The PDK used here is ASAP7 with modified .lib files: the timing, capacitance and power values were changed, while the .lef, .gds and wire RC files are unchanged. All results below are for the modified .lib, and differ from what the original PDK gives.

### config.mk
export PLATFORM = asap7
export DESIGN_NAME = pwm_hbridge
export DESIGN_NICKNAME = d
export VERILOG_FILES = /design/src/rtl/pwm_hbridge.sv
export SDC_FILE = /design/constraint.sdc
export NUM_CORES = 1
export LEC_CHECK = 0
export ABC_AREA = 1
export BC_NLDM_LIB_FILES = /design/modified/asap7sc7p5t_AO_RVT_FF_nldm_211120.lib /design/modified/asap7sc7p5t_INVBUF_RVT_FF_nldm_220122.lib /design/modified/asap7sc7p5t_OA_RVT_FF_nldm_211120.lib /design/modified/asap7sc7p5t_SIMPLE_RVT_FF_nldm_211120.lib /design/modified/asap7sc7p5t_SEQ_RVT_FF_nldm_220123.lib
export BUFFER_PORTS_ARGS = -buffer_cell BUFx2_ASAP7_75t_R
export CAP_MARGIN = 10
export CELL_PAD_IN_SITES_DETAIL_PLACEMENT = 1
export CELL_PAD_IN_SITES_GLOBAL_PLACEMENT = 2
export CORE_MARGIN = 1
export CORE_UTILIZATION = 39
export CORNER = BC
export DETAILED_ROUTE_END_ITERATION = 8
export GPL_TIMING_DRIVEN = 0
export HOLD_SLACK_MARGIN = 15.0
export PLACE_DENSITY = 0.81
export SETUP_SLACK_MARGIN = 30.0
export SYNTH_ARGS = -nofsm -noshare
export SYNTH_HDL_FRONTEND = slang
export SYNTH_SLANG_ARGS = --single-unit
### constraint.sdc
# times in ps, capacitances in fF
create_clock -name clk -period 530 [get_ports clk]
set_clock_uncertainty 10 [all_clocks]
set_input_delay 106 -clock clk [delete_from_list [all_inputs] [get_ports clk]]
set_output_delay 106 -clock clk [all_outputs]
set_load 10 [all_outputs]
### src/rtl/pwm_hbridge.sv
// Signed-duty PWM driver for the DC-motor H-bridge with shadowed duty and dead time.
// Optional low-side short brake on zero duty: define PWM_BRAKE_EN.
`timescale 1ns/1ps
module pwm_hbridge #(
  parameter int W    = 14,
  parameter int DEAD = 8
) (
  input  logic         clk,
  input  logic         rst_n,
  input  logic [W-1:0] duty,
  input  logic         wrt_duty,
  output logic         CH_A,
  output logic         CH_B,
  output logic         prd_end
);

  localparam int CW = W - 1;
  localparam logic [CW-1:0] MAX  = {CW{1'b1}};
  localparam logic [CW-1:0] LAST = {{(CW-1){1'b1}}, 1'b0};
  localparam logic [CW-1:0] DLD  = CW'(DEAD - 1);

`ifdef PWM_BRAKE_EN
  typedef enum logic [1:0] {FWD = 2'd0, REV = 2'd1, BRAKE = 2'd2} mode_t;
`else
  typedef enum logic [1:0] {FWD = 2'd0, REV = 2'd1} mode_t;
`endif
  typedef enum logic {ST_RUN, ST_DEAD} state_t;

  logic [CW-1:0] cnt;
  logic [CW-1:0] dcnt;
  logic [CW-1:0] mag;
  logic [W-1:0]  shadow;
  logic [W-1:0]  active;
  logic [W-1:0]  nxt_act;
  logic [W-1:0]  abs_a;
  logic          last;
  logic          on;
  mode_t         mode;
  mode_t         req_nxt;
  mode_t         req_cur;
  state_t        state;

  function automatic mode_t dir_of(input logic [W-1:0] a);
    return a[W-1] ? REV : FWD;
  endfunction

  assign last    = (cnt == LAST);
  assign nxt_act = wrt_duty ? duty : shadow;
  assign abs_a   = active[W-1] ? (~active + 1'b1) : active;
  assign mag     = (abs_a > {1'b0, MAX}) ? MAX : abs_a[CW-1:0];
  assign on      = (cnt < mag);

  // Requested mode for the upcoming period and for the running one.
  always_comb begin
    req_nxt = mode;
    req_cur = mode;
    if (nxt_act != '0) req_nxt = dir_of(nxt_act);
`ifdef PWM_BRAKE_EN
    else req_nxt = BRAKE;
`endif
    if (active != '0) req_cur = dir_of(active);
`ifdef PWM_BRAKE_EN
    else req_cur = BRAKE;
`endif
  end

  // Period counter, end strobe, shadow and boundary load.
  always_ff @(posedge clk or negedge rst_n) begin
    if (!rst_n) begin
      cnt     <= '0;
      prd_end <= 1'b0;
      shadow  <= '0;
      active  <= '0;
    end else begin
      cnt     <= last ? '0 : cnt + 1'b1;
      prd_end <= last;
      if (wrt_duty) shadow <= duty;
      if (last) active <= nxt_act;
    end
  end

  // Drive/dead-time FSM with registered bridge outputs.
  always_ff @(posedge clk or negedge rst_n) begin
    if (!rst_n) begin
      state <= ST_RUN;
      mode  <= FWD;
      dcnt  <= '0;
      CH_A  <= 1'b0;
      CH_B  <= 1'b0;
    end else begin
      unique case (state)
        ST_RUN: begin
          if (last && req_nxt != mode) begin
            state <= ST_DEAD;
            dcnt  <= DLD;
          end
`ifdef PWM_BRAKE_EN
          CH_A <= (on && mode == FWD) || mode == BRAKE;
          CH_B <= (on && mode == REV) || mode == BRAKE;
`else
          CH_A <= on && mode == FWD;
          CH_B <= on && mode == REV;
`endif
        end
        ST_DEAD: begin
          CH_A <= 1'b0;
          CH_B <= 1'b0;
          if (dcnt == '0) begin
            mode  <= req_cur;
            state <= ST_RUN;
          end else begin
            dcnt <= dcnt - 1'b1;
          end
        end
        default: state <= ST_RUN;
      endcase
    end
  end

endmodule

### asap7_excerpts/config.mk
# From asap7/config.mk (excerpt)
# A value set with ?= is a default, which the design's own settings replace.
export DONT_USE_CELLS          = *x1p*_ASAP7* *xp*_ASAP7*
export DONT_USE_CELLS          += SDF* ICG*
export PLACE_DENSITY ?= 0.60
export MIN_ROUTING_LAYER       ?= M2
export MIN_CLK_ROUTING_LAYER   ?= M4
export MAX_ROUTING_LAYER       ?= M7
### asap7_excerpts/tech.lef
# From asap7/lef/asap7_tech_1x_201209.lef (excerpt)
LAYER M1
  TYPE ROUTING ;
  DIRECTION VERTICAL ;
  PITCH 0.036 ;
  WIDTH 0.018 ;
END M1
LAYER M2
  TYPE ROUTING ;
  DIRECTION HORIZONTAL ;
  WIDTH 0.018 ;
  PITCH 0.045 0.036 ;
END M2
LAYER M3
  TYPE ROUTING ;
  DIRECTION VERTICAL ;
  PITCH 0.036 ;
  WIDTH 0.018 ;
END M3
LAYER M4
  TYPE ROUTING ;
  DIRECTION HORIZONTAL ;
  PITCH 0.048 ;
  WIDTH 0.024 ;
END M4
LAYER M5
  TYPE ROUTING ;
  DIRECTION VERTICAL ;
  PITCH 0.048 ;
  WIDTH 0.024 ;
END M5
LAYER M6
  TYPE ROUTING ;
  DIRECTION HORIZONTAL ;
  PITCH 0.064 ;
  WIDTH 0.032 ;
END M6
LAYER M7
  TYPE ROUTING ;
  DIRECTION VERTICAL ;
  PITCH 0.064 ;
  WIDTH 0.032 ;
  TYPE ROUTING ;
  DIRECTION VERTICAL ;
END M7
# From asap7/lef/asap7sc7p5t_28_R_1x_220121a.lef (excerpt)
SITE asap7sc7p5t
  CLASS CORE ;
  SIZE 0.054 BY 0.270 ;
END asap7sc7p5t
### asap7_excerpts/setRC.tcl
# From asap7/setRC.tcl (excerpt)
# kohm/um and fF/um, for estimates until the routed wires are extracted.
set_layer_rc -layer M2 -resistance 4.62311E-02 -capacitance 1.84542E-01
set_layer_rc -layer M3 -resistance 3.63251E-02 -capacitance 1.53955E-01
set_layer_rc -layer M4 -resistance 2.03083E-02 -capacitance 1.89434E-01
set_layer_rc -layer M5 -resistance 1.93005E-02 -capacitance 1.71593E-01
set_layer_rc -layer M6 -resistance 1.18619E-02 -capacitance 1.76146E-01
set_layer_rc -layer M7 -resistance 1.25311E-02 -capacitance 1.47030E-01
set_wire_rc -signal -resistance 3.23151E-02 -capacitance 1.73323E-01
set_wire_rc -clock -resistance 5.13971E-02 -capacitance 1.44549E-01
### asap7_excerpts/modified/cells.lib
/* Modified .lib (not the original ASAP7 values) */
/* An excerpt, not the whole library; the values are the modified ones that the flow read. It holds,
   for a selection of cell families, the type with the most total area after synthesis. Some cells
   of the worst setup path after layout are included. Delay tables are given for some arcs of that
   path, cut to the rows and columns near its slews and loads. The other tables are samples, cut to
   their first index points. All files have the units and conditions of the first. Other cells,
   attributes and tables are omitted. */
/* /design/modified/asap7sc7p5t_AO_RVT_FF_nldm_211120.lib (modified) */
library (asap7sc7p5t_AO_RVT_FF_nldm_211120) {
  delay_model : table_lookup;
  capacitive_load_unit (1,ff);
  leakage_power_unit : "1pW";
  time_unit : "1ps";
  voltage_unit : "1V";
  input_threshold_pct_fall : 50;
  input_threshold_pct_rise : 50;
  nom_voltage : 0.77;
  output_threshold_pct_fall : 50;
  output_threshold_pct_rise : 50;
  slew_lower_threshold_pct_fall : 10;
  slew_lower_threshold_pct_rise : 10;
  slew_upper_threshold_pct_fall : 90;
  slew_upper_threshold_pct_rise : 90;
  lu_table_template (delay_template_7x7_x1) {
    variable_1 : input_net_transition;
    variable_2 : total_output_net_capacitance;
  }
  cell (AO21x1_ASAP7_75t_R) {
    area : 0.08748;
    leakage_power () {
      value : 40.1874;
    }
    pin (Y) {
      direction : output;
      function : "(A1 * A2) + (B)";
      max_capacitance : 46.08;
      timing () {
        related_pin : "A1";
        timing_sense : positive_unate;
        timing_type : combinational;
        cell_rise (delay_template_7x7_x1) {
          index_1 ("5, 10, 20");
          index_2 ("0.72, 1.44, 2.88");
          values ( \
            "15.8741, 18.8025, 24.0478", \
            "17.0044, 19.9376, 25.1759", \
            "18.8758, 21.8627, 27.1567" \
          );
        }
      }
    }
    pin (A1) {
      direction : input;
      capacitance : 0.700609;
    }
    pin (A2) {
      direction : input;
      capacitance : 0.716615;
    }
    pin (B) {
      direction : input;
      capacitance : 0.716943;
    }
  }
}
/* /design/modified/asap7sc7p5t_INVBUF_RVT_FF_nldm_220122.lib (modified) */
library (asap7sc7p5t_INVBUF_RVT_FF_nldm_211120) {
  lu_table_template (delay_template_7x7_x1) {
    variable_1 : input_net_transition;
    variable_2 : total_output_net_capacitance;
  }
  cell (BUFx12f_ASAP7_75t_R) {
    area : 0.26244;
    leakage_power () {
      value : 292.242;
    }
    pin (Y) {
      direction : output;
      function : "A";
      max_capacitance : 368.64;
      timing () {
        related_pin : "A";
        timing_sense : positive_unate;
        timing_type : combinational;
        cell_rise (delay_template_7x7_x1) {
          index_1 ("10, 20, 40");
          index_2 ("5.76, 11.52, 23.04");
          values ( \
            "9.70177, 11.0561, 13.401", \
            "11.5182, 12.8882, 15.2429", \
            "14.0075, 15.4002, 17.7947" \
          );
        }
      }
    }
    pin (A) {
      direction : input;
      capacitance : 2.73184;
    }
  }
  cell (INVx1_ASAP7_75t_R) {
    area : 0.04374;
    leakage_power () {
      value : 26.4191;
    }
    pin (Y) {
      direction : output;
      function : "!A";
      max_capacitance : 46.08;
      timing () {
        related_pin : "A";
        timing_sense : negative_unate;
        timing_type : combinational;
        cell_rise (delay_template_7x7_x1) {
          index_1 ("5, 10");
          index_2 ("0.72, 1.44");
          values ( \
            "5.09658, 7.03448", \
            "6.54694, 8.68469" \
          );
        }
      }
    }
    pin (A) {
      direction : input;
      capacitance : 0.642693;
    }
  }
}
/* /design/modified/asap7sc7p5t_OA_RVT_FF_nldm_211120.lib (modified) */
library (asap7sc7p5t_OA_RVT_FF_nldm_211120) {
  lu_table_template (delay_template_7x7_x1) {
    variable_1 : input_net_transition;
    variable_2 : total_output_net_capacitance;
  }
  cell (OA21x2_ASAP7_75t_R) {
    area : 0.10206;
    leakage_power () {
      value : 72.2197;
    }
    pin (Y) {
      direction : output;
      function : "(A1 * B) + (A2 * B)";
      max_capacitance : 92.16;
      timing () {
        related_pin : "A1";
        timing_sense : positive_unate;
        timing_type : combinational;
        cell_rise (delay_template_7x7_x1) {
          index_1 ("5, 10, 20");
          index_2 ("1.44, 2.88, 5.76");
          values ( \
            "17.2003, 19.9833, 24.7503", \
            "18.8075, 21.5912, 26.3545", \
            "21.8889, 24.6439, 29.3975" \
          );
        }
      }
    }
    pin (A1) {
      direction : input;
      capacitance : 0.624541;
    }
    pin (A2) {
      direction : input;
      capacitance : 0.654975;
    }
    pin (B) {
      direction : input;
      capacitance : 0.642684;
    }
  }
}
/* /design/modified/asap7sc7p5t_SIMPLE_RVT_FF_nldm_211120.lib (modified) */
library (asap7sc7p5t_SIMPLE_RVT_FF_nldm_250407) {
  lu_table_template (delay_template_7x7) {
    variable_1 : input_net_transition;
    variable_2 : total_output_net_capacitance;
  }
  power_lut_template (power_template_7x7) {
    variable_1 : input_transition_time;
    variable_2 : total_output_net_capacitance;
  }
  cell (AND3x1_ASAP7_75t_R) {
    area : 0.08748;
    cell_leakage_power : 43.2031;
    leakage_power () {
      value : 43.2031;
    }
    pin (Y) {
      direction : output;
      function : "(A * B * C)";
      max_capacitance : 46.08;
    }
    pin (A) {
      direction : input;
      capacitance : 0.594523;
    }
    pin (B) {
      direction : input;
      capacitance : 0.557327;
    }
    pin (C) {
      direction : input;
      capacitance : 0.587329;
    }
  }
  cell (AND4x1_ASAP7_75t_R) {
    area : 0.10206;
    pin (Y) {
      direction : output;
      function : "(A * B * C * D)";
      max_capacitance : 46.08;
      timing () {
        related_pin : "D";
        timing_sense : positive_unate;
        timing_type : combinational;
        cell_fall (delay_template_7x7) {
          index_1 ("40, 80");
          index_2 ("2.88, 5.76");
          values ( \
            "24.9083, 31.2782", \
            "30.5957, 36.9685" \
          );
        }
      }
    }
    pin (A) {
      direction : input;
      capacitance : 0.598407;
    }
    pin (B) {
      direction : input;
      capacitance : 0.558612;
    }
    pin (C) {
      direction : input;
      capacitance : 0.557021;
    }
    pin (D) {
      direction : input;
      capacitance : 0.573351;
    }
  }
  cell (MAJx2_ASAP7_75t_R) {
    area : 0.13122;
    cell_leakage_power : 52.9532;
    leakage_power () {
      value : 52.9532;
    }
    pin (Y) {
      direction : output;
      function : "(A * B) + (A * C) + (B * C)";
      max_capacitance : 92.16;
      timing () {
        related_pin : "A";
        timing_sense : positive_unate;
        timing_type : combinational;
        cell_rise (delay_template_7x7) {
          index_1 ("5, 10, 20");
          index_2 ("1.44, 2.88");
          values ( \
            "11.3871, 13.1489", \
            "12.3768, 14.1358", \
            "14.3345, 16.0883" \
          );
        }
      }
    }
    pin (A) {
      direction : input;
      capacitance : 0.81851;
    }
    pin (B) {
      direction : input;
      capacitance : 1.55087;
    }
    pin (C) {
      direction : input;
      capacitance : 1.33555;
    }
  }
  cell (NAND2x1_ASAP7_75t_R) {
    area : 0.08748;
    cell_leakage_power : 45.2741;
    leakage_power () {
      value : 45.2741;
    }
    pin (Y) {
      direction : output;
      function : "(!A) + (!B)";
      max_capacitance : 46.08;
      timing () {
        related_pin : "B";
        timing_sense : negative_unate;
        timing_type : combinational;
        cell_rise (delay_template_7x7) {
          index_1 ("10, 20");
          index_2 ("0.72, 1.44, 2.88, 5.76");
          values ( \
            "5.22859, 6.64398, 9.30643, 14.4918", \
            "6.73095, 8.6028, 11.5674, 16.7623" \
          );
        }
        cell_fall (delay_template_7x7) {
          index_1 ("5, 10");
          index_2 ("0.72, 1.44, 2.88");
          values ( \
            "3.40335, 4.42846, 6.40975", \
            "4.16378, 5.39139, 7.41449" \
          );
        }
      }
      internal_power () {
        related_pin : "B";
        rise_power (power_template_7x7) {
          index_1 ("5, 10, 20");
          index_2 ("0.72, 1.44, 2.88");
          values ( \
            "0.512804, 0.560661, 0.604448", \
            "0.467708, 0.509228, 0.557522", \
            "0.451765, 0.476604, 0.509927" \
          );
        }
      }
    }
    pin (A) {
      direction : input;
      capacitance : 1.17609;
    }
    pin (B) {
      direction : input;
      capacitance : 1.1778;
    }
  }
  cell (NAND2x2_ASAP7_75t_R) {
    area : 0.1458;
    pin (Y) {
      direction : output;
      function : "(!A) + (!B)";
      max_capacitance : 92.16;
      timing () {
        related_pin : "A";
        timing_sense : negative_unate;
        timing_type : combinational;
        cell_rise (delay_template_7x7) {
          index_1 ("5, 10");
          index_2 ("1.44, 2.88");
          values ( \
            "5.16049, 6.51231", \
            "6.26358, 7.6236" \
          );
        }
      }
    }
    pin (A) {
      direction : input;
      capacitance : 2.28801;
    }
    pin (B) {
      direction : input;
      capacitance : 2.42172;
    }
  }
  cell (NOR2x1_ASAP7_75t_R) {
    area : 0.08748;
    cell_leakage_power : 29.8174;
    leakage_power () {
      value : 29.8174;
    }
    pin (Y) {
      direction : output;
      function : "(!A * !B)";
      max_capacitance : 46.08;
      internal_power () {
        related_pin : "B";
        rise_power (power_template_7x7) {
          index_1 ("5, 10, 20");
          index_2 ("0.72, 1.44, 2.88");
          values ( \
            "1.13059, 1.15672, 1.17773", \
            "1.10154, 1.12321, 1.15176", \
            "1.0964, 1.1074, 1.12561" \
          );
        }
      }
    }
    pin (A) {
      direction : input;
      capacitance : 0.980496;
    }
    pin (B) {
      direction : input;
      capacitance : 0.993771;
    }
  }
  cell (NOR2x2_ASAP7_75t_R) {
    area : 0.1458;
    pin (Y) {
      direction : output;
      function : "(!A * !B)";
      max_capacitance : 92.16;
      timing () {
        related_pin : "B";
        timing_sense : negative_unate;
        timing_type : combinational;
        cell_rise (delay_template_7x7) {
          index_1 ("10, 20");
          index_2 ("5.76, 11.52");
          values ( \
            "8.98075, 14.0068", \
            "11.0818, 16.1336" \
          );
        }
      }
    }
    pin (A) {
      direction : input;
      capacitance : 1.89748;
    }
    pin (B) {
      direction : input;
      capacitance : 2.00392;
    }
  }
  cell (OR4x1_ASAP7_75t_R) {
    area : 0.10206;
    cell_leakage_power : 28.6818;
    leakage_power () {
      value : 28.6818;
    }
    pin (Y) {
      direction : output;
      function : "(A) + (B) + (C) + (D)";
      max_capacitance : 46.08;
      timing () {
        related_pin : "A";
        timing_sense : positive_unate;
        timing_type : combinational;
        cell_rise (delay_template_7x7) {
          index_1 ("5, 10, 20");
          index_2 ("0.72, 1.44");
          values ( \
            "7.45113, 8.98959", \
            "8.51577, 10.0561", \
            "9.98334, 11.5544" \
          );
        }
      }
    }
    pin (A) {
      direction : input;
      capacitance : 0.604376;
    }
    pin (B) {
      direction : input;
      capacitance : 0.564553;
    }
    pin (C) {
      direction : input;
      capacitance : 0.563347;
    }
    pin (D) {
      direction : input;
      capacitance : 0.580008;
    }
  }
  cell (TIEHIx1_ASAP7_75t_R) {
    area : 0.04374;
    cell_leakage_power : 0.467017;
    leakage_power () {
      value : 0.467017;
    }
    pin (H) {
      direction : output;
      function : "1";
    }
  }
  cell (XOR2x2_ASAP7_75t_R) {
    area : 0.16038;
    cell_leakage_power : 70.974;
    leakage_power () {
      value : 70.974;
    }
    pin (Y) {
      direction : output;
      function : "(A * !B) + (!A * B)";
      max_capacitance : 92.16;
      timing () {
        related_pin : "A";
        timing_sense : non_unate;
        timing_type : combinational;
        cell_rise (delay_template_7x7) {
          index_1 ("5, 10, 20");
          index_2 ("1.44, 2.88, 5.76");
          values ( \
            "18.3073, 20.3562, 23.8441", \
            "19.4702, 21.5224, 25.0095", \
            "21.4927, 23.5466, 27.0359" \
          );
        }
      }
    }
    pin (A) {
      direction : input;
      capacitance : 1.09541;
    }
    pin (B) {
      direction : input;
      capacitance : 1.18991;
    }
  }
}
/* /design/modified/asap7sc7p5t_SEQ_RVT_FF_nldm_220123.lib (modified) */
library (asap7sc7p5t_SEQ_RVT_FF_nldm_220123) {
  lu_table_template (delay_template_7x7) {
    variable_1 : input_net_transition;
    variable_2 : total_output_net_capacitance;
  }
  power_lut_template (passive_power_template_7x1) {
    variable_1 : input_transition_time;
  }
  cell (DFFASRHQNx1_ASAP7_75t_R) {
    area : 0.37908;
    leakage_power () {
      value : 123.936;
    }
    pin (QN) {
      direction : output;
      function : "IQN";
      max_capacitance : 46.08;
      timing () {
        related_pin : "CLK";
        timing_sense : non_unate;
        timing_type : rising_edge;
        cell_fall (delay_template_7x7) {
          index_1 ("10, 20, 40");
          index_2 ("2.88, 5.76, 11.52");
          values ( \
            "58.4363, 70.0891, 88.8867", \
            "61.8299, 73.4833, 92.2776", \
            "66.8364, 78.4992, 97.3051" \
          );
        }
      }
    }
    pin (CLK) {
      direction : input;
      capacitance : 0.608814;
      internal_power () {
        when : "(!D * !RESETN * !SETN * !QN)";
        rise_power (passive_power_template_7x1) {
          index_1 ("5, 10, 20");
          values ( \
            "0.59541, 0.586795, 0.57845" \
          );
        }
      }
    }
    pin (D) {
      direction : input;
      capacitance : 0.754349;
    }
    pin (RESETN) {
      direction : input;
      capacitance : 0.97152;
    }
    pin (SETN) {
      direction : input;
      capacitance : 1.409;
    }
    ff (IQN,IQNN) {
      clear : "!SETN";
      clocked_on : "CLK";
      next_state : "!D";
      preset : "!RESETN";
    }
  }
}
The following results are with the modified .lib, not the original.
### Word level (Yosys, flattened, before mapping)

Cells that the tools add are included.

| operators by class | value |
|---|---|
| $add $sub $neg | 3 |
| $mul | 0 |
| divide/modulo/power cells | 0 |
| $lt $le $gt $ge | 2 |
| equal/unequal tests | 5 |
| shifts and indexed selects | 0 |
| multiplexer cells | 15 |
| bitwise operators | 2 |
| reductions and logical operators | 9 |

Operator list:

| cell | count |
|---|---|
| 2-to-1 mux 13 bit | 4 |
| 2-to-1 mux 14 bit | 2 |
| nonzero test 14 bit | 2 |
| case mux 13 bit (2 select lines) | 1 |
| adder 14 x 1 -> 14 bit (second input constant) | 1 |
| greater-than comparator 14 x 13 -> 1 bit (second input constant) | 1 |
| NOT 14 bit | 1 |
| adder 13 x 1 -> 13 bit (second input constant) | 1 |
| == test 13 bit (second input constant) | 1 |
| logical NOT 13 bit | 1 |
| < comparator 13 bit | 1 |
| subtractor 13 x 1 -> 13 bit (second input constant) | 1 |
| case mux 1 bit (2 select lines) | 3 |
| 2-to-1 mux 1 bit | 4 |
| != test 2 bit (second input constant) | 2 |
| logical AND 1 bit | 3 |
| AND reduction 3 bit | 1 |
| == test 2 x 1 -> 1 bit (second input constant) | 1 |
| logical NOT 2 bit | 1 |
| 2-to-1 mux 2 bit | 1 |
| != test 2 bit | 1 |
| AND reduction 2 bit | 1 |
| NOT 1 bit | 1 |

| word-level totals | value |
|---|---|
| register bits after elaboration | 60 |
| latch bits | 0 |
| RAM bits | 0 |
| memory bits (read-only) | 0 |
| input bits | 17 |
| output and inout port bits | 3 |
| word-level logic and storage cells | 45 |
| memories | 0 |

### Logic depth before layout (Yosys ltp)

| depth | value |
|---|---|
| word-level depth | 8 |
| depth in mapped cells | 15 |
| depth with buffers taken out | 14 |

### Worst setup path after synthesis

OpenSTA, ideal clock, no wires.

| path | value |
|---|---|
| path type | input -> register |
| start | in wrt_duty |
| end | reg dcnt[10] |
| library setup time | 17.6 ps |
| data arrival time | 235.1 ps |
| data required time | 502.4 ps |
| slack | 267.3 ps |
| stages | 13 |
| path buffers | 3 |
| cell sequence | BUFx12f > BUFx12f > NOR2x1 > AO21x2 > OR4x1 > NOR3x1 > NOR2x1 > NOR2x2 > INVx4 > NAND2x2 > BUFx12f > NAND2x2 > NAND2x2 |

| between the ends | value |
|---|---|
| cells in the longest elaborated chain, start to end | 7 |
| elaborated cells between the ends (all ways) | 8 |
| those cells by class | eq/ne: 2; mux: 3; reduce/logical: 3 |

Ends and longest elaborated chain:

| item | line | text |
|---|---|---|
| from (decl) | 11 | `input logic wrt_duty,` |
| 2-to-1 mux 14 bit | -- |  |
| named net nxt_act[4] | 34 | `logic [W-1:0] nxt_act;` |
| nonzero test 14 bit | 57 | `if (nxt_act != '0) req_nxt = dir_of(nxt_act);` |
| 2-to-1 mux 2 bit | 57 |  |
| != test 2 bit | 93 | `if (last && req_nxt != mode) begin` |
| logical AND 1 bit | 93 |  |
| != test 2 bit (no line) | -- |  |
| AND reduction 2 bit (no line) | -- |  |
| to (signal assigned) | 112 | `dcnt <= dcnt - 1'b1;` |
| to (decl) | 30 | `logic [CW-1:0] dcnt;` |

The timed path passes the listed nets, and every way through them passes these cells.
A chain may end at the register's enable or synchronous reset.

### Final worst setup path

| path | value |
|---|---|
| start | reg dcnt[0] |
| end | reg dcnt[7] |

| between the ends | value |
|---|---|
| cells in the longest elaborated chain, start to end | 3 |
| elaborated cells between the ends (all ways) | 6 |
| those cells by class | add/sub: 1; eq/ne: 1; mux: 2; reduce/logical: 2 |

Ends and longest elaborated chain:

| item | line |
|---|---|
| subtractor 13 x 1 -> 13 bit or logical NOT 13 bit (tied branches) | 112, 108 |
| 2-to-1 mux 13 bit or != test 2 bit (tied branches) | -- |
| case mux 13 bit (2 select lines) or AND reduction 2 bit (tied branches) | -- |

Parallel ways exist; a longest one is shown, timed or not. The select of a mux whose other input is x is not followed.

### Cells and area after synthesis, for the excerpt's cell types

Instances and area:

| cell type | count | area of all instances (sq um) |
|---|---|---|
| DFFASRHQNx1 | 59 | 22.366 |
| NOR2x1 | 120 | 10.498 |
| NAND2x1 | 84 | 7.348 |
| NAND2x2 | 22 | 3.208 |
| INVx1 | 58 | 2.537 |
| AO21x1 | 24 | 2.100 |
| XOR2x2 | 9 | 1.443 |
| BUFx12f | 5 | 1.312 |
| OA21x2 | 12 | 1.225 |
| AND3x1 | 11 | 0.962 |
| NOR2x2 | 3 | 0.437 |
| OR4x1 | 3 | 0.306 |
| MAJx2 | 2 | 0.262 |
| AND4x1 | 1 | 0.102 |
| TIEHIx1 | 1 | 0.044 |
| types not in the excerpt (12) | 67 | 8.821 |
| all cells | 481 | 62.971 |

### Worst setup path after layout, arc by arc

Loads are pin plus wire capacitance. Wire resistance can move a delay away from a plain table lookup.

| start of the path | value |
|---|---|
| path type | register -> register |
| clock arrival at the launching flip-flop | 33.8 ps |

Arcs:

| cell type | timing arc | edges | input wire delay (ps) | slew at the input (ps) | fanout | output load (fF) | arc delay (ps) |
|---|---|---|---|---|---|---|---|
| DFFASRHQNx1 | CLK -> QN | rise -> fall | 0.0 | 13.0 | 5 | 5.52 | 69.7 |
| AND4x1 | D -> Y | fall -> fall | 1.0 | 49.5 | 3 | 3.20 | 26.8 |
| NAND2x1 | B -> Y | fall -> rise | 0.4 | 18.0 | 2 | 1.76 | 8.8 |
| NOR2x1 | B -> Y | rise -> fall | 0.1 | 14.1 | 3 | 3.14 | 9.5 |
| NAND2x1 | B -> Y | fall -> rise | 0.4 | 15.7 | 3 | 3.37 | 11.3 |
| NOR3x1 | A -> Y | rise -> fall | 0.4 | 20.1 | 3 | 3.41 | 11.9 |
| NAND2x1 | B -> Y | fall -> rise | 0.2 | 18.9 | 4 | 5.07 | 14.9 |
| NOR2x1 | B -> Y | rise -> fall | 0.5 | 27.3 | 2 | 2.47 | 10.5 |
| NAND2x1 | B -> Y | fall -> rise | 0.3 | 16.8 | 1 | 1.10 | 7.1 |
| NOR2x1 | B -> Y | rise -> fall | 0.1 | 12.4 | 3 | 4.65 | 11.5 |
| NOR2x2 | B -> Y | fall -> rise | 0.3 | 18.9 | 4 | 6.89 | 11.4 |
| BUFx12f | A -> Y | rise -> rise | 1.1 | 18.0 | 10 | 13.44 | 12.3 |
| NAND2x1 | B -> Y | rise -> fall | 1.3 | 9.8 | 1 | 2.29 | 6.5 |
| NAND2x2 | A -> Y | fall -> rise | 0.2 | 9.3 | 1 | 1.07 | 5.7 |

| at the end point | value |
|---|---|
| data arrival time | 258.3 ps |
| data required time | 538.1 ps |
| slack | 279.7 ps |

The following results are with the modified .lib, not the original.
==> impl_results.md <==
- DP HPWL: 858 um
- CP Data Required Time: 538 ps
- Final Cycle Share: 47.2%
- Critical Path Max Stage Delay: 70 ps
- Post-CTS setup buffers: 0
- P&R area growth vs syn: 12.7%
- Layout cell share with drive strength beyond 1: 18.5%
- Io pins: 20
- Rows: 46
- Tightest hold margin: 43.3 ps
- Slowest cell on crit path: DFFASRHQNx1
- Pwr Total: 0.734 mW
- Netlist cell types: 27
- Crit-path cells: AND4x1, NAND2x1, NOR2x1, NAND2x1, NOR3x1, NAND2x1, NOR2x1, NAND2x1, NOR2x1, NOR2x2, BUFx12f, NAND2x1, NAND2x2
- Rel. slew slack: 39.3%
- Commonest non-fill, non-tap cells in the layout: NOR2x1 (120), NAND2x1 (84), DFFASRHQNx1 (59), TIEHIx1 (59), INVx1 (58)
- P_leak: 23.1 nW
- Inst Count DP: 649
- Total Routing Usage GR: 6.70%
- Slew Viols, Final: 0
- Post-synthesis sequential area ratio: 35.5%
- Largest net degree at the start of global routing: 60
- Worst r2r src: dcnt[0]
- Total global routing overflow: 0
- Clock Pin Slew Worst Setup and Hold Paths: 13 ps
- Cell count after synthesis: 481
- Most common cell after layout, fill and taps aside: NOR2x1
- Crit. End Element: flop
- DRT antenna net count: 0
- Syn Area/Cell: 0.131 um^2
- Yosys warns: 1
- M4 WL: 41 um
- TNS Setup: 0 ps
- Initial drt markers: 49
- Main combinational cell family by area after synthesis: simple AND/OR/NAND/NOR gates
- Maximum VDD drop: 3.82 mV
- Antenna Cells: 0
- Hold Path Origin: dcnt[12]
- Crit-path max FO: 10
- Worst-skew pair later-pin latency: 35 ps
- Final non-filler cell total: 665
- Htree depth: 3
- Adder-cell share of the synthesized area: 0.417%
- Ys async rst share: 100%
- Routed length on M3: 525 um
- Status: finished clean
- Post-synthesis compound-gate area fraction: 6.67%
- Final-report hold violation count: 0
- CTS root buf: BUFx4
- Min-delay worst type: reg2reg
- CTS Sinks: 59
- Layout Nets: 585
- Gpl congestion: 0.545
- Vias in the first global route: 3857
- Worst Tran Pin Value: 194 ps
- Hold_buf cts: 0
- Worst EP arrival: 258 ps
- Netlist Area Pre-Place: 63.0 um^2
- DR vias: 3908
- Ys flop type: DFFASRHQNx1
- # setup viols final: 0
- RSZ-0062 raised after global routing: false
- Post-route setup slack: 280 ps
- Crit path launch: dcnt[0]
- Final WL: 1.09 mm
- Max Cap Viol: 0
- Crit Path Class: reg2reg
- Buffers added on ports: 18
- Die Width: 14.7 um
- Max Freq: 4000 MHz
- CTS Buffer Depth: 2
- Cell mode on critical path: NAND2x1
- Num CTS Buffers: 9
- Die area: 216 um^2
- Simple-Gate Fraction of Synth Area: 47.6%
- Length of routed wiring on M2: 500 um
- PD cells: 10300 mW/mm^2
- First-pass GRT wire length: 1.83 mm
- Drt pass-1 iters: 2
- Die height: 14.7 um
- Min Clock Period, post-route: 250 ps
- Post-CTS Resized: 0
- CTS tree: built
- DR WL/cell: 1.64 um
- # DRC: 0
- Setup WS pre-CTS: 255 ps
- Starting Density: 40.1%
- Total core area: 157 um^2
- Startpoint types: flop
- XOR/XNOR share of the synthesized area: 2.29%
- Post-DR vias/cell: 5.88
- Synth Register Bits: 59
[logic make-up (layout without fill, tap and decap cells)]
| kind of cell | Yosys count | count (layout) |
|---|---|---|
| simple gates | 291 | 291 |
| buf+inv | 75 | 109 |
| flops | 59 | 59 |
| compound gates | 44 | 44 |
| xor+xnor | 9 | 9 |
| fa+ha+maj | 2 | 2 |
| other cells | 1 | 59 |
[state kept, by name, indices dropped and copies added, names as in the netlist]
register / flops
cnt: 13
CH_B: 1
active: 14
state: 1
dcnt: 13
mode: 1
prd_end: 1
shadow: 14
CH_A: 1
[critical path: cells and delay by family, from the launching register on]
family,cells,cell delay [ps]
buf+inv,1,12
simple gates,12,136
flops,1,70
[routing by layer]
| metal | part of all wire (%) | vias to the layer above | GRT usage, % |
|---|---|---|---|
| M7 | 0 | - | 0 |
| M6 | 0 | 0 | 0 |
| M5 | 2.1 | 0 | 2.13 |
| M4 | 3.8 | 16 | 1.62 |
| M3 | 48 | 82 | 13.0 |
| M2 | 46 | 2212 | 16.0 |
| M1 | - | 1598 | - |
[report_power, final]
part | switching, mW | total, mW | internal (mW) | leakage [nW]
Sequential | 0.0162 | 0.278 | 0.262 | 4.14
Clock | 0.0757 | 0.172 | 0.0967 | 0.690
Combinational | 0.135 | 0.284 | 0.148 | 18.3
[synthesized netlist by cell type, types with 4 or more instances]
| master | instances | area share, % |
|---|---|---|
| NAND3x1 | 10 | 2.5 |
| AND3x1 | 11 | 1.5 |
| DFFASRHQNx1 | 59 | 36 |
| OA21x2 | 12 | 1.9 |
| BUFx2 | 9 | 1.0 |
| NAND2x2 | 22 | 5.1 |
| AO21x2 | 4 | 0.65 |
| XOR2x2 | 9 | 2.3 |
| AO21x1 | 24 | 3.3 |
| BUFx12f | 5 | 2.1 |
| INVx1 | 58 | 4.0 |
| NOR2x1 | 120 | 17 |
| NOR3x1 | 30 | 7.6 |
| NAND2x1 | 84 | 12 |
[worst paths after layout]
| path | end | slack, ps | cells past startpoint |
|---|---|---|---|
| min in group asynchronous | dcnt[11] | 79 | 1 |
| worst min register to register | dcnt[12] | 43 | 2 |
| worst max-delay path | dcnt[7] | 280 | 13 |
| worst max register to register | dcnt[7] | 280 | 13 |
| max in group asynchronous | shadow[0] | 383 | 1 |
| worst min-delay path | dcnt[12] | 43 | 2 |
[through the flow]
| step | area [um^2] | util (%) |
|---|---|---|
| 6_report | 71.0 | 45.2 |
| 5_1_grt | 71.0 | 45.2 |
| 4_1_cts | 71.0 | 45.2 |
| 3_5_place_dp | 69.5 | 44.3 |
| 3_3_place_gp | 69.5 | 44.3 |
| 2_1_floorplan | 65.5 | - |
[final cells by class]
type	instances	area (um^2)
plain buffers	14	1.97
clock buffers	10	1.02
clock inverters	6	0.467
fillers	1064	85.9
inverters	61	2.74
multi-input cells	346	35.9
flip-flops and latches	59	22.4
well taps	92	2.68
tie cells	59	2.58
repair buffers	18	1.31
No activity file was read; power rests on OpenSTA's default activity.
